$ cat config.mk
export PLATFORM = ihp-sg13g2
export DESIGN_NAME = posit_encoder
export DESIGN_NICKNAME = d
export VERILOG_FILES = /design/src/rtl/posit_encoder.sv
export SDC_FILE = /design/constraint.sdc
export NUM_CORES = 1
export LEC_CHECK = 0
export ABC_AREA = 1
export BUFFER_PORTS_ARGS = -buffer_cell sg13g2_buf_2
export CORE_MARGIN = 24
export CORE_UTILIZATION = 62
export CTS_CLUSTER_SIZE = 7
export DETAILED_ROUTE_END_ITERATION = 12
export GPL_TIMING_DRIVEN = 0
export PLACE_DENSITY = 0.88
export SYNTH_ARGS = -nofsm -noshare
export SYNTH_HDL_FRONTEND = slang
export SYNTH_SLANG_ARGS = --single-unit
$ cat constraint.sdc
create_clock -name clk -period 3.95 [get_ports clk]
set_clock_uncertainty 0.15 [all_clocks]
set_input_delay 0.1975 -clock clk [delete_from_list [all_inputs] [get_ports clk]]
set_output_delay 0.1975 -clock clk [all_outputs]
set_load 0.01 [all_outputs]
$ cat src/rtl/posit_encoder.sv
// Pipelined posit packer: builds regime | exp | frac from an unpacked posit, then rounds
// (nearest-even), saturates and applies the sign. Two register stages with valid/ready.
module posit_encoder #(
   parameter int unsigned BITS   = 32,
   parameter int unsigned ES     = 0,
   parameter int unsigned FRAC_W = 29
) (
   input  logic                         clk,
   input  logic                         rst_n,
   input  logic                         in_valid,
   output logic                         in_ready,
   input  logic                         in_sign,
   input  logic [BITS-1:0]              in_k,
   input  logic [(ES > 0 ? ES : 1)-1:0] in_exp,
   input  logic [FRAC_W-1:0]            in_frac,
   input  logic                         in_zero,
   input  logic                         in_nar,
   output logic                         out_valid,
   input  logic                         out_ready,
   output logic [BITS-1:0]              out_posit
);

   localparam int unsigned W   = BITS + ES + FRAC_W + 1;
   localparam int unsigned EfW = ES + FRAC_W;
   localparam int unsigned ShW = $clog2(W);
   localparam logic signed [BITS-1:0] KMax = BITS'(BITS - 2);
   localparam logic signed [BITS-1:0] KMin = -KMax;

   // Stage 1 state
   logic            s1_valid_q, s1_valid_d;
   logic [BITS-2:0] s1_body_q, s1_body_d;
   logic            s1_guard_q, s1_guard_d;
   logic            s1_sticky_q, s1_sticky_d;
   logic            s1_sign_q, s1_sign_d;
   logic            s1_zero_q, s1_zero_d;
   logic            s1_nar_q, s1_nar_d;
   logic            s1_sat_hi_q, s1_sat_hi_d;
   logic            s1_sat_lo_q, s1_sat_lo_d;

   // Stage 2 state
   logic            s2_valid_q, s2_valid_d;
   logic [BITS-1:0] s2_posit_q, s2_posit_d;

   logic            s2_adv;
   logic            s1_load;

   logic [EfW-1:0]  ef;
   logic            k_neg;
   logic [ShW-1:0]  sh;
   logic [W-1:0]    x;
   logic [W-1:0]    x_sh;
   logic            sat_hi;
   logic            sat_lo;

   logic            round_up;
   logic            carry;
   logic [BITS-2:0] body_inc;
   logic [BITS-2:0] body_fin;
   logic [BITS-1:0] mag;
   logic [BITS-1:0] posit_val;

   if (ES > 0) begin : g_exp
      assign ef = {in_exp, in_frac};
   end else begin : g_noexp
      logic unused_exp;
      assign unused_exp = ^in_exp;
      assign ef = in_frac;
   end

   assign s2_adv    = !s2_valid_q | out_ready;
   assign in_ready  = !s1_valid_q | s2_adv;
   assign s1_load   = in_valid & in_ready;
   assign out_valid = s2_valid_q;
   assign out_posit = s2_posit_q;

   // Seed pattern {1,0,...} sign-extends into a run of ones for k >= 0; {0,1,...} shifted by
   // -k-1 (= ~k) gives the run of zeros for k < 0. Saturated k leave sh meaningless.
   always_comb begin
      k_neg  = in_k[BITS-1];
      sh     = k_neg ? ~in_k[ShW-1:0] : in_k[ShW-1:0];
      x      = {~k_neg, k_neg, ef, {(BITS - 1){1'b0}}};
      x_sh   = W'($signed(x) >>> sh);
      sat_hi = $signed(in_k) > KMax;
      sat_lo = $signed(in_k) < KMin;
   end

   always_comb begin
      s1_valid_d  = s1_valid_q;
      s1_body_d   = s1_body_q;
      s1_guard_d  = s1_guard_q;
      s1_sticky_d = s1_sticky_q;
      s1_sign_d   = s1_sign_q;
      s1_zero_d   = s1_zero_q;
      s1_nar_d    = s1_nar_q;
      s1_sat_hi_d = s1_sat_hi_q;
      s1_sat_lo_d = s1_sat_lo_q;
      if (in_ready) begin
         s1_valid_d = in_valid;
      end
      if (s1_load) begin
         s1_body_d   = x_sh[W-1 -: BITS-1];
         s1_guard_d  = x_sh[W-BITS];
         s1_sticky_d = |x_sh[W-BITS-1:0];
         s1_sign_d   = in_sign;
         s1_zero_d   = in_zero;
         s1_nar_d    = in_nar;
         s1_sat_hi_d = sat_hi;
         s1_sat_lo_d = sat_lo;
      end
   end

   always_comb begin
      round_up          = s1_guard_q & (s1_sticky_q | s1_body_q[0]);
      {carry, body_inc} = {1'b0, s1_body_q} + BITS'(round_up);
      if (s1_sat_hi_q || carry) begin
         body_fin = '1;
      end else if (s1_sat_lo_q) begin
         body_fin = (BITS - 1)'(1);
      end else begin
         body_fin = body_inc;
      end
      mag = {1'b0, body_fin};
      if (s1_nar_q) begin
         posit_val = {1'b1, {(BITS - 1){1'b0}}};
      end else if (s1_zero_q) begin
         posit_val = '0;
      end else begin
         posit_val = s1_sign_q ? -mag : mag;
      end
   end

   always_comb begin
      s2_valid_d = s2_valid_q;
      s2_posit_d = s2_posit_q;
      if (s2_adv) begin
         s2_valid_d = s1_valid_q;
         if (s1_valid_q) begin
            s2_posit_d = posit_val;
         end
      end
   end

   always_ff @(posedge clk or negedge rst_n) begin
      if (!rst_n) begin
         s1_valid_q  <= 1'b0;
         s1_body_q   <= '0;
         s1_guard_q  <= 1'b0;
         s1_sticky_q <= 1'b0;
         s1_sign_q   <= 1'b0;
         s1_zero_q   <= 1'b0;
         s1_nar_q    <= 1'b0;
         s1_sat_hi_q <= 1'b0;
         s1_sat_lo_q <= 1'b0;
         s2_valid_q  <= 1'b0;
         s2_posit_q  <= '0;
      end else begin
         s1_valid_q  <= s1_valid_d;
         s1_body_q   <= s1_body_d;
         s1_guard_q  <= s1_guard_d;
         s1_sticky_q <= s1_sticky_d;
         s1_sign_q   <= s1_sign_d;
         s1_zero_q   <= s1_zero_d;
         s1_nar_q    <= s1_nar_d;
         s1_sat_hi_q <= s1_sat_hi_d;
         s1_sat_lo_q <= s1_sat_lo_d;
         s2_valid_q  <= s2_valid_d;
         s2_posit_q  <= s2_posit_d;
      end
   end

endmodule

Yosys cells after proc, flatten, opt, wreduce, memory -nomap -nowiden
Index checks and enable logic that the tools add are counted.
Storage, ports and cells
  flip-flop bits (word level): 72
  latch bits: 0
  RAM bits: 0
  memory bits (read-only): 0
  input port bits: 69
  output and inout port bits: 34
  logic and storage cells: 34
  memories: 0
Operators by class
  add/subtract/negate cells: 2
  $mul: 0
  divide/modulo/power cells: 0
  order comparisons: 2
  equal/unequal tests: 0
  shift-type cells: 1
  multiplexer cells: 6
  bitwise operators: 7
  reductions and logical operators: 5
Operators with widths (count)
  32-bit two-way mux: 3
  31-bit two-way mux: 2
  62-bit by 6-bit >>> shifter with 62-bit output: 1
  31-bit by 1-bit adder with 32-bit output: 1
  32-bit by 6-bit > comparator with 1-bit output, second input constant: 1
  32-bit by 6-bit < comparator with 1-bit output, second input constant: 1
  31-bit negator with 32-bit output: 1
  30-bit OR reduction: 1
  6-bit two-way mux: 1
  6-bit NOT: 1
  1-bit OR: 3
  1-bit bitwise AND: 2
  1-bit zero test: 2
  2-bit AND reduction: 1
  1-bit logical OR: 1
  1-bit NOT: 1

Logic depth before layout (Yosys ltp)
Gate-level depths: netlist (run 1).
  word-level depth: 9
  gate-level depth with buffers: 26
  depth with buffers taken out: 25

Least setup slack after synthesis (run 1)
No wires, ideal clock.
  path kind: register -> register
  start point: register s1_guard_q
  end point: register s2_posit_q[29] (netlist: out_posit[29])
  setup time: 0.117 ns
  arrival time: 2.106 ns
  required time: 3.683 ns
  path slack: 1.577 ns
  cell stages (with the launch flop): 24
  path buffers: 1
  clock period less this slack: 2.373 ns
  path through: dfrbpq_1 nand2_2 nor3_2 nand4_1 buf_4 nor2_2 inv_4 nor2_2 inv_2 nor2_2 inv_2 nor2_2 inv_2 nor2_2 nor3_2 nor4_2 nand3_1 nor3_2 nand3_1 nor3_2 nand3_1 nand3_1 nand3_1 nand2_2
Between the ends
  longest elaborated chain between the ends: 8
  elaborated cells on any way between the ends: 9
  classes of those cells: add/sub (2); mux (5); bitwise (1); reduce/logical (1)
Ends and longest elaborated chain
  from (decl): RTL line 32  | logic s1_guard_q, s1_guard_d;
  from (signal assigned): RTL line 159  | s1_guard_q <= s1_guard_d;
  1-bit bitwise AND (*): RTL line 113  | round_up = s1_guard_q & (s1_sticky_q | s1_body_q[0]);
  31-bit by 1-bit adder with 32-bit output (*): RTL line 114  | {carry, body_inc} = {1'b0, s1_body_q} + BITS'(round_up);
  31-bit two-way mux or 1-bit logical OR (tied branches): RTL line 117, 115
  31-bit two-way mux (*): RTL line 115  | if (s1_sat_hi_q || carry) begin
  31-bit negator with 32-bit output: RTL line 128  | posit_val = s1_sign_q ? -mag : mag;
  32-bit two-way mux (*): RTL line 128
  32-bit two-way mux (*): RTL line 125  | end else if (s1_zero_q) begin
  32-bit two-way mux (*): RTL line 123  | if (s1_nar_q) begin
  to (signal assigned): RTL line 167  | s2_posit_q <= s2_posit_d;
  to (decl): RTL line 42  | logic [BITS-1:0] s2_posit_q, s2_posit_d;
Mark *: on every way between the ends. The rest lies on a longest branch, timed or not.
A chain may end at the register's enable or synchronous reset.

Worst setup path after layout (run 1)
  start point: register s1_body_q[0]
  end point: register s2_posit_q[29] (netlist: out_posit[29])
Between the ends
  longest elaborated chain between the ends: 9
  elaborated cells on any way between the ends: 10
  classes of those cells: add/sub (2); mux (5); bitwise (2); reduce/logical (1)
Ends and longest elaborated chain
  from (decl): RTL line 31  | logic [BITS-2:0] s1_body_q, s1_body_d;
  from (signal assigned): RTL line 158  | s1_body_q <= s1_body_d;
  1-bit OR: RTL line 113
  1-bit bitwise AND: RTL line 113
  31-bit by 1-bit adder with 32-bit output (*): RTL line 114
  31-bit two-way mux or 1-bit logical OR (tied branches): RTL line 117, 115
  31-bit two-way mux (*): RTL line 115
  31-bit negator with 32-bit output: RTL line 128
  32-bit two-way mux (*): RTL line 128
  32-bit two-way mux (*): RTL line 125
  32-bit two-way mux (*): RTL line 123
Marks and branches as above.

==> impl_metrics.toml, run 1 <==
[hold_path]
min_path_cells = 5
hold_path_class = "primary input to flop"
holdCritStartpoint = "in_k[9]"
hold_end = "s1_sat_hi_q$_DFFE_PN0P_"

[power]
p_clk_share_pct = 20.7
switching_share_pct = 29.3
power_density_nw_per_um2 = 191
p_comb_share_pct = 30.5
internal-power_mw = 1.78
peakVddDrop_mv = 5.99
p_sw_mw = 0.737
power_frac_seq_pct = 48.8
p_leak_nw = 363

[clock_tree]
cts_buffers = 17
ctsResizeCount = 0
clk_latency_ps = 330
clk_pin_slew_worst_paths_ps = 30
cts.sinks = 72
cts_setup_buffers = 0
htreeDepth = 4
clockBufferDepth = 2
cts_hold_buffers = 4
cts_root_buf = "buf_4"
cts_tree = "built"

[global_routing]
antenna_found_initial = 0
grt_max_degree = 17
overflow = 0
grt_pass1_wl_um = 42300
grt_usage_pct = 10.7
grt_pass1_vias = 6993

[placement]
dp.cells = 1151
placed_area_um2 = 12700
gp_congestion = 0.604
dp_hpwl_um = 22800
port_buffers = 100
pre_cts_ws_ps = 946

[drt]
avgRoutedWirePerCell_um = 22.8
routed_wl_um = 26900
vias = 7259
ant_nets = 0
via_per_inst = 6.15
drc = 0
drt-pass1-iter-count = 5
dr.first_iter.drc_count = 526

[worst_setup_path]
crit_type = "flop to flop"
end_kind = "flop"
cp_max_fo = 8
critPathRequiredTime_ps = 4020
r2r_slack_ps = 840
crit_arrival_ps = 3180
r2r_start = "s1_body_q[0]$_DFFE_PN0P_"
crit_path_start_kind = "flop"
rr_endpoint = "out_posit[29]$_DFFE_PN0P_"
reg2reg_depth = 22

[layout]
mostFrequentLayoutCell = "nand2_1"
nets = 1243
final_cell_mix = "195 x nand2_1, 149 x o21ai_1, 141 x inv_1"
fillers = 900
final_area_um2 = 13200
n_antenna_cell = 0
drive_gt1_share_pct = 12.4
layout.cells.non_filler = 1180
final_util_pct = 73.6
syn_to_final_growth_pct = 16.0

[sta]
max-slew-margin-rel_pct = 86.6
layout_setup_ws_ps = 840
fin_crit_sh_pct = 78.7
max_clock_freq_mhz = 322
worst_slew_pin_slew_ps = 336
drv_fanout = 1
drv_slew = 0
final_hold_viol_count = 0
tns_ps = 0
setup_viol = 0
rsz0062_at_grt = "false"
period_minus_slack_ps = 3110

[synthesis]
yosysTopAreaCell = "dfrbpq_1"
synth_area_leaders = "dfrbpq_1 31%, nand2_1 12%, o21ai_1 12%"
syn_avg_cell_area_um2 = 11.4
netlist_area_um2 = 11400
synthesis.nets = 1064
ys_types = 30
yosysWarnings = 1
yosysSeqAreaShare_pct = 31.0
syn_inst = 995
synth_top_area_share_pct = 31.0
synth-seq-cells = 72

[floorplanning]
dieArea_um2 = 33700
dieWidth_um = 183
rows = 35
fp.coreArea_um2 = 17900
tap_cells = 0
initial_core_util_pct = 63.5
die_y_um = 183
pin_count = 103

[run]
maxCapViolCount = 0

[outcome]
status = "finished, violations left"
violations = "fanout limit"
## worst max-delay path: stages, from the launching register on
cell and delay [ps]:
dfrbpq_1 210, nand2_2 70, nor3_2 50, nand4_1 50, buf_4 110, nor3_2 50
nand4_1 100, nor3_2 60, nand3_1 80, nand2_1 120, inv_2 60, buf_2 90
buf_1 170, o21ai_1 150, nor4_2 200, nand3_1 260, nor3_2 160, nand3_1 190
nor3_2 180, nand3_1 230, nand3_1 80, nand3_1 130, nand2_2 40
## stage by stage
stage | power, mW | hold slack (ps)
global placement | 1.94 | 129
global route | 2.65 | 18.3
CTS | 2.51 | 32.3
floorplan | 1.72 | 118
detailed placement | 1.99 | 131
finish | 2.51 | 43.9
## power groups by stage
stage / Sequential, mW / Clock, mW / Combinational, mW
after floorplan: 1.24 / 0 / 0.480
after CTS: 1.22 / 0.526 / 0.759
after global placement: 1.23 / 0 / 0.709
after detailed placement: 1.23 / 0 / 0.752
final: 1.23 / 0.520 / 0.767
after global routing: 1.24 / 0.556 / 0.856
## registers in the layout, indices dropped and copies added, names as in the netlist
signal / count
s1_sat_lo_q: 1
out_posit: 32
s1_sticky_q: 1
s1_body_q: 31
s1_sign_q: 1
s1_valid_q: 1
out_valid: 1
s1_sat_hi_q: 1
s1_nar_q: 1
s1_zero_q: 1
s1_guard_q: 1
## Yosys cell counts (all sizes together)
cell type and instances:
and2 7, a21o 9, nand3b 1, nand4 17, buf 49, xor2 4, dfrbpq 72, nor2b 7
nor2 97, xnor2 5, mux2 27, inv 139, o21ai 149, nor4 17, a22oi 9, nand2b 28
a21oi 77, nand2 197, and3 5, a221oi 4, nand3 50, nor3 25
## worst max-delay path by stage
stage / from / to / slack (ps) / depth (start not counted)
6_report: s1_body_q[0]$_DFFE_PN0P_ / out_posit[29]$_DFFE_PN0P_ / 840 / 22
3_3_place_gp: s1_body_q[0]$_DFFE_PN0P_ / out_posit[31]$_DFFE_PN0P_ / 1110 / 22
4_1_cts: s1_body_q[0]$_DFFE_PN0P_ / out_posit[29]$_DFFE_PN0P_ / 930 / 22
3_5_place_dp: s1_body_q[0]$_DFFE_PN0P_ / out_posit[29]$_DFFE_PN0P_ / 950 / 22
5_1_grt: s1_body_q[0]$_DFFE_PN0P_ / out_posit[29]$_DFFE_PN0P_ / 590 / 22
2_1_floorplan: s1_guard_q$_DFFE_PN0P_ / out_posit[29]$_DFFE_PN0P_ / 1580 / 23
## routing by layer
metal   wire length (um)  vias up  global-route usage, %
Metal2             12800     3247                   26.7
Metal5                25        -                      0
Metal3             12100      306                   17.0
Metal4              2010        2                  0.254
Metal1                 -     3704                      -
## area by class of cell
| class | count | area (um2) | share of cell area, % |
|---|---|---|---|
| multi-input cells | 735 | 6700 | 50.8 |
| repair buffers | 160 | 1380 | 10.5 |
| clock inverters | 8 | 43.5 | 0.330 |
| flip-flops and latches | 72 | 3530 | 26.7 |
| clock buffers | 17 | 392 | 2.97 |
| inverters | 139 | 771 | 5.85 |
| plain buffers | 49 | 374 | 2.83 |
## logic make-up (layout without fill, tap and decap cells)
logic type                count (synthesis)  in the layout  synth area share, %
xor gates and xnor gates                  9              9                 1.15
buffers and inverters                   188            373                 10.1
and+or+nand+nor                         451            451                 33.1
AOI/OAI and AO/OA                       248            248                 20.4
muxes                                    27             27                 4.31
DFF                                      72             72                 31.0
Note: power is estimated with default switching activity, not from simulation.
==> run 2: changes to the inputs <==
--- a/config.mk
+++ b/config.mk
@@ -5,14 +5,14 @@
 export SDC_FILE = /design/constraint.sdc
 export NUM_CORES = 1
 export LEC_CHECK = 0
-export ABC_AREA = 1
+export ABC_AREA = 0
 export BUFFER_PORTS_ARGS = -buffer_cell sg13g2_buf_2
 export CORE_MARGIN = 24
-export CORE_UTILIZATION = 62
+export CORE_UTILIZATION = 56
 export CTS_CLUSTER_SIZE = 7
 export DETAILED_ROUTE_END_ITERATION = 12
 export GPL_TIMING_DRIVEN = 0
-export PLACE_DENSITY = 0.88
+export PLACE_DENSITY = 0.81
 export SYNTH_ARGS = -nofsm -noshare
 export SYNTH_HDL_FRONTEND = slang
 export SYNTH_SLANG_ARGS = --single-unit
==> constraint.sdc (replaced) <==
create_clock -name clk -period 2.7 [get_ports clk]
set_clock_uncertainty 0.15 [all_clocks]
set_input_delay 0.135 -clock clk [delete_from_list [all_inputs] [get_ports clk]]
set_output_delay 0.135 -clock clk [all_outputs]
set_load 0.01 [all_outputs]
==> run 2 against run 1 <==
  * The run still ends with fanout limit unresolved
  * Synthesized area increased by 44%
  * Combinational power increased by 110%
  * Synthesized cell count increased by 30%
  * Sequential power increased by 45%
  * Design area increased by 42%
  * Setup slack got worse by 740 ps
  * Global-route usage increased by 3.2 points
  * Register-to-register slack got worse by 720 ps
  * Worst hold slack improved by 33 ps
  * Cell count increased by 27%
  * Clock power increased by 140%
  * Critical path type is now primary input to flop
  * Critical endpoint is now s1_sticky_q$_DFFE_PN0P_
==> impl_metrics.toml, run 2 <==
[placement]
dp_hpwl_um = 41500
pre_cts_ws_ps = -487
gp_congestion = 0.633
port_buffers = 77

[worst_setup_path]
crit_arrival_ps = 2610
end_kind = "flop"
path_delay_family = "buffers and inverters"
slowest_delay_ps = 290
cp_max_fo = 8
critical_path.cell_chain = "buf_2 > buf_1 > buf_1 > buf_1 > buf_2 > buf_1 > buf_1 > a21oi_1 > a221oi_1 > nand2b_1 > or4_1 > nor4_1 > nand4_1 > a221oi_1 > a221oi_1"
critPathRequiredTime_ps = 2710
crit_top_cell = "buf_1"
crit_path_start_kind = "primary input"
cp_slowest_cell = "a221oi_1"
crit_type = "primary input to flop"
crit_buf_inv = 7

[power]
power_frac_seq_pct = 38.2
internal-power_mw = 3.27
p_sw_mw = 1.39
p_comb_share_pct = 34.7
switching_share_pct = 29.9
p_clk_share_pct = 27.1
power_density_nw_per_um2 = 249
peakVddDrop_mv = 7.25
p_leak_nw = 711

[synthesis]
synth_area_leaders = "dfrbpq_1 22%, mux2_1 7.6%, o21ai_1 7.6%"
yosysWarnings = 1
synth_commonest_cells = "136 x o21ai_1, 129 x buf_1, 117 x nand2_1"
syn_avg_cell_area_um2 = 12.7
yosysMostFrequentCell = "o21ai_1"
yosysTopAreaCell = "dfrbpq_1"
syn_inst = 1290
netlist_area_um2 = 16300
synthFlopType = "dfrbpq_1"
ys_types = 39
yosysSeqAreaShare_pct = 21.6
synth-seq-cells = 72
synthesis.nets = 1359
synth_top_area_share_pct = 21.6

[drt]
drt-pass1-iter-count = 5
vias = 11300
drc = 0
dr.first_iter.drc_count = 1256
ant_nets = 0
avgRoutedWirePerCell_um = 34.0
routed_wl_um = 51100
via_per_inst = 7.53

[clock_tree]
cts_root_buf = "buf_8"
clockBufferDepth = 2
cts_tree = "built"
cts.sinks = 72
cts_buffers = 17
clk_pin_slew_worst_paths_ps = 30
htreeDepth = 4
clk_latency_ps = 300

[floorplanning]
fp.coreArea_um2 = 28300
dieWidth_um = 219
die_y_um = 219
pin_count = 103
dieArea_um2 = 47900
initial_core_util_pct = 57.6
tap_cells = 0
rows = 44

[sta]
fin_crit_sh_pct = 96.3
layout_setup_ws_ps = 99.6
final_hold_viol_count = 0
fin_hold_ws_ps = 77.2
period_minus_slack_ps = 2600
drv_fanout = 1
drv_slew = 0
setup_viol = 0
worst_slew_pin_slew_ps = 488
max-slew-margin-rel_pct = 80.5
max_clock_freq_mhz = 385

[global_routing]
grt_pass1_vias = 10800
antenna_found_initial = 0
grt_max_degree = 17
grt_usage_pct = 13.9
overflow = 0
grt_pass1_wl_um = 76700

[layout]
mostFrequentLayoutCell = "buf_1"
final_util_pct = 66.2
syn_to_final_growth_pct = 14.8
n_antenna_cell = 0
drive_gt1_share_pct = 10.5
largest_reg_flops = 32
nets = 1567
final_cell_mix = "209 x buf_1, 136 x o21ai_1, 117 x nand2_1"

[hold_path]
hold_path_class = "primary input to flop"

[outcome]
violations = "fanout limit"
status = "finished, violations left"

[run]
maxCapViolCount = 0
run 2: cell types whose count changed after synthesis, sizes merged, moves of 26 or more:
cell / before / now
nand4: 17 / 45
a22oi: 9 / 45
and2: 7 / 34
buf: 49 / 150
nand2: 197 / 121
mux4: 0 / 26
mux2: 27 / 70
nor2b: 7 / 35
inv: 139 / 43
a221oi: 4 / 35
run 2: worst paths after layout:
path                                             end  depth (start not counted)                      start  slack, ps
max in group asynchronous  out_posit[11]$_DFFE_PN0P_                          4                      rst_n       1830
min in group asynchronous  out_posit[30]$_DFFE_PN0P_                          2                      rst_n        140
hold / removal               s1_sat_lo_q$_DFFE_PN0P_                          6                   in_k[23]         80
setup reg to reg           out_posit[30]$_DFFE_PN0P_                         16   s1_body_q[2]$_DFFE_PN0P_        120
setup / recovery             s1_sticky_q$_DFFE_PN0P_                         15                    in_k[0]        100
hold reg to reg            out_posit[13]$_DFFE_PN0P_                          2  out_posit[13]$_DFFE_PN0P_        130
run 2: through the flow:
| step | TNS, ps | power, mW | std cells | cell area [um2] |
|---|---|---|---|---|
| global route | -2.12 | 4.84 | 1504 | 18800 |
| finish | 0 | 4.66 | 1504 | 18800 |
| floorplan | 0 | 2.83 | 1290 | 16300 |
| global placement | -165 | 3.24 | 1367 | 17000 |
| CTS | -11.9 | 4.62 | 1502 | 18700 |
| detailed placement | -4340 | 3.34 | 1470 | 17800 |
run 2: timing repair:
action                                  in CTS  in global routing
setup buffers                                1                  2
pin swaps                                    1                  1
hold endpoints to repair                     5                  0
resized for setup                            4                 23
endpoints found under the setup margin      11                 18
hold buffers                                 6                  0
run 2: worst register-to-register path, delay by kind of cell, from the launching register on:
family	cells	stage delay (ps)
AOI/OAI and AO/OA	1	80
muxes	1	150
DFF	1	210
and+or+nand+nor	7	950
buffers and inverters	7	880
run 2: routing by layer:
metal,routed length (um),share of wire [%],global-route usage [%]
Metal5,2140,4.2,1.09
Metal2,20000,39,29.5
Metal3,24100,47,24.4
Metal4,4970,9.7,0.945
run 2: cells by family after synthesis:
kind of cell | after synthesis | synth area share [%]
flops | 72 | 21.6
buf+inv | 193 | 9.78
xor+xnor | 42 | 3.73
simple gates | 554 | 30.3
compound gates | 333 | 20.7
mux | 96 | 13.9
run 2: layout make-up:
cell class / instances / area (um2)
buffer: 150 / 1360
sequential: 72 / 3530
inverter: 43 / 236
timing repair buffer: 189 / 1610
multi-input combinational: 1025 / 11200
clock inverter: 8 / 43.5
fill: 1472 / 9590
clock buffer: 17 / 749
run 2: power groups by stage:
stage                     combinational [mW]  sequential (mW)  clock (mW)
after floorplan                         1.04             1.79           0
after global placement                  1.46             1.78           0
after detailed placement                1.55             1.79           0
after CTS                               1.56             1.78        1.27
after global routing                    1.72             1.79        1.32
final                                   1.62             1.78        1.26
==> run 3: changes to the inputs <==
--- a/config.mk
+++ b/config.mk
@@ -8,11 +8,13 @@
 export ABC_AREA = 0
 export BUFFER_PORTS_ARGS = -buffer_cell sg13g2_buf_2
 export CORE_MARGIN = 24
-export CORE_UTILIZATION = 56
+export CORE_UTILIZATION = 62
+export CTS_CLUSTER_DIAMETER = 50
 export CTS_CLUSTER_SIZE = 7
 export DETAILED_ROUTE_END_ITERATION = 12
 export GPL_TIMING_DRIVEN = 0
-export PLACE_DENSITY = 0.81
+export MAX_ROUTING_LAYER = Metal4
+export PLACE_DENSITY = 0.85
 export SYNTH_ARGS = -nofsm -noshare
 export SYNTH_HDL_FRONTEND = slang
 export SYNTH_SLANG_ARGS = --single-unit
==> constraint.sdc (replaced) <==
create_clock -name clk -period 2.99 [get_ports clk]
set_clock_uncertainty 0.15 [all_clocks]
set_input_delay 0.1495 -clock clk [delete_from_list [all_inputs] [get_ports clk]]
set_output_delay 0.1495 -clock clk [all_outputs]
set_load 0.01 [all_outputs]
==> run 3 against run 2 <==
  * The flow still finishes with violations (fanout limit)
  * Design area decreased by 0.20%
  * Worst hold slack got worse by 2.3 ps
  * Combinational power decreased by 9%
  * Count of clock-buffer cells in the layout unchanged
  * Utilization increased by 6.5 points
  * Sequential share of layout area about the same
  * Critical path type unchanged
  * Critical endpoint unchanged
==> impl_metrics.toml, run 3 (same netlist as run 2, synthesis figures left out) <==
[power]
power_density_nw_per_um2 = 226
peakVddDrop_mv = 4.12
p_leak_nw = 552
power_mw = 4.22

[worst_setup_path]
r2r_slack_ps = 150
end_kind = "flop"
cp_max_fo = 8
critPathRequiredTime_ps = 2990
crit_path_start_kind = "primary input"
crit_arrival_ps = 2950
crit_type = "primary input to flop"
r2r_start = "s1_body_q[2]$_DFFE_PN0P_"
rr_endpoint = "out_posit[8]$_DFFE_PN0P_"
reg2reg_depth = 17

[drt]
dr.first_iter.drc_count = 1637
ant_nets = 0
drc = 0
avgRoutedWirePerCell_um = 33.8
routed_wl_um = 50900
dr_wl_metal4_um = 5360
wl_metal2_um = 19600
via_per_inst = 7.51
route.metal3.wl_um = 26000
vias = 11300
drt-pass1-iter-count = 6

[clock_tree]
cts_tree = "built"
htreeDepth = 4
clockBufferDepth = 2
clk_pin_slew_worst_paths_ps = 30
cts_buffers = 17
cts.sinks = 72
clk_latency_ps = 300
cts_root_buf = "buf_8"

[outcome]
status = "finished, violations left"
violations = "fanout limit"

[layout]
final_util_pct = 72.7
drive_gt1_share_pct = 8.83
seqCellArea_um2 = 3530
nets = 1569
n_antenna_cell = 0
fillers = 1269
largest_reg_flops = 32
final_cell_mix = "234 x buf_1, 136 x o21ai_1, 117 x nand2_1"
syn_to_final_growth_pct = 14.6
multi_input_area_um2 = 11200
mostFrequentLayoutCell = "buf_1"

[sta]
fin_hold_ws_ps = 74.8
drv_slew = 0
drv_fanout = 1
max_clock_freq_mhz = 339
layout_setup_ws_ps = 40.8
final_hold_viol_count = 0
fin_crit_sh_pct = 98.6
worst_slew_pin_slew_ps = 506
setup_viol = 0
max-slew-margin-rel_pct = 79.8
rsz0062_at_grt = "false"
tns_ps = 0
period_minus_slack_ps = 2950

[placement]
gp_congestion = 0.798
port_buffers = 77
dp_hpwl_um = 41400
pre_cts_ws_ps = -135

[global_routing]
grt_usage_pct = 20.5
antenna_found_initial = 0
overflow = 0
grt_pass1_wl_um = 75800
grt_pass1_vias = 10600
grt_max_degree = 17

[floorplanning]
tap_cells = 0
fp.coreArea_um2 = 25800
initial_core_util_pct = 63.4
rows = 42
pin_count = 103
dieWidth_um = 210
die_y_um = 210
dieArea_um2 = 44200

[hold_path]
hold_path_class = "primary input to async pin"

[run]
maxCapViolCount = 0
## run 3: cell count changes in the layout (fill, tap and decap cells not counted), sizes merged
cell  delta
buf      +2
## run 3: how the worst max path moves through the flow
stage / depth (start not counted) / to / from / slack, ps
global route: 16 / s1_sticky_q$_DFFE_PN0P_ / in_k[1] / 10
detailed placement: 16 / s1_sticky_q$_DFFE_PN0P_ / in_k[1] / -140
global placement: 13 / s1_sticky_q$_DFFE_PN0P_ / in_k[1] / 230
CTS: 16 / out_posit[30]$_DFFE_PN0P_ / s1_body_q[2]$_DFFE_PN0P_ / 10
floorplan: 11 / out_posit[26]$_DFFE_PN0P_ / s1_body_q[2]$_DFFE_PN0P_ / 730
finish: 16 / s1_sticky_q$_DFFE_PN0P_ / in_k[1] / 40
## run 3: final cells by class
type                    instances  share of cell area [%]
plain buffers                 150                    7.27
flip-flops and latches         72                    18.8
clock inverters                 8                   0.233
clock buffers                  17                    4.00
inverters                      43                    1.26
multi-input cells            1025                    59.9
repair buffers                191                    8.47
## run 3: repair_timing
| item | 4_1_cts | 5_1_grt |
|---|---|---|
| resized for setup | 0 | 2 |
| hold buffers | 6 | 0 |
| setup buffers | 0 | 4 |
| hold endpoints to repair | 5 | 0 |
| endpoints found under the setup margin | 0 | 7 |
## run 3: critical path: stages
cell,delay (ps)
buf_1,80
buf_1,130
buf_1,230
buf_1,250
buf_2,230
buf_1,210
buf_1,200
buf_1,150
buf_1,250
o21ai_1,150
nand3_1,80
o21ai_1,110
nor4_1,210
nand4_1,140
a221oi_1,250
a221oi_1,140
## run 3: per-layer routing
metal   vias up  GRT usage [%]  share of wire, %
Metal1     5103              -                 -
Metal2     5129           31.6                38
Metal3     1073           27.5                51
Metal4        0          0.295                11
Metal5        -              -                 0
## run 3: power by group
part | switching [mW] | internal [mW] | total [mW]
clock | 0.342 | 0.808 | 1.15
sequential | 0.0766 | 1.53 | 1.61
combinational | 0.856 | 0.609 | 1.47
## run 3: metrics by stage
step | instance area (um2) | std cells
2_1_floorplan | 16300 | 1290
3_3_place_gp | 17000 | 1367
3_5_place_dp | 17800 | 1471
4_1_cts | 18700 | 1502
5_1_grt | 18700 | 1506
6_report | 18700 | 1506
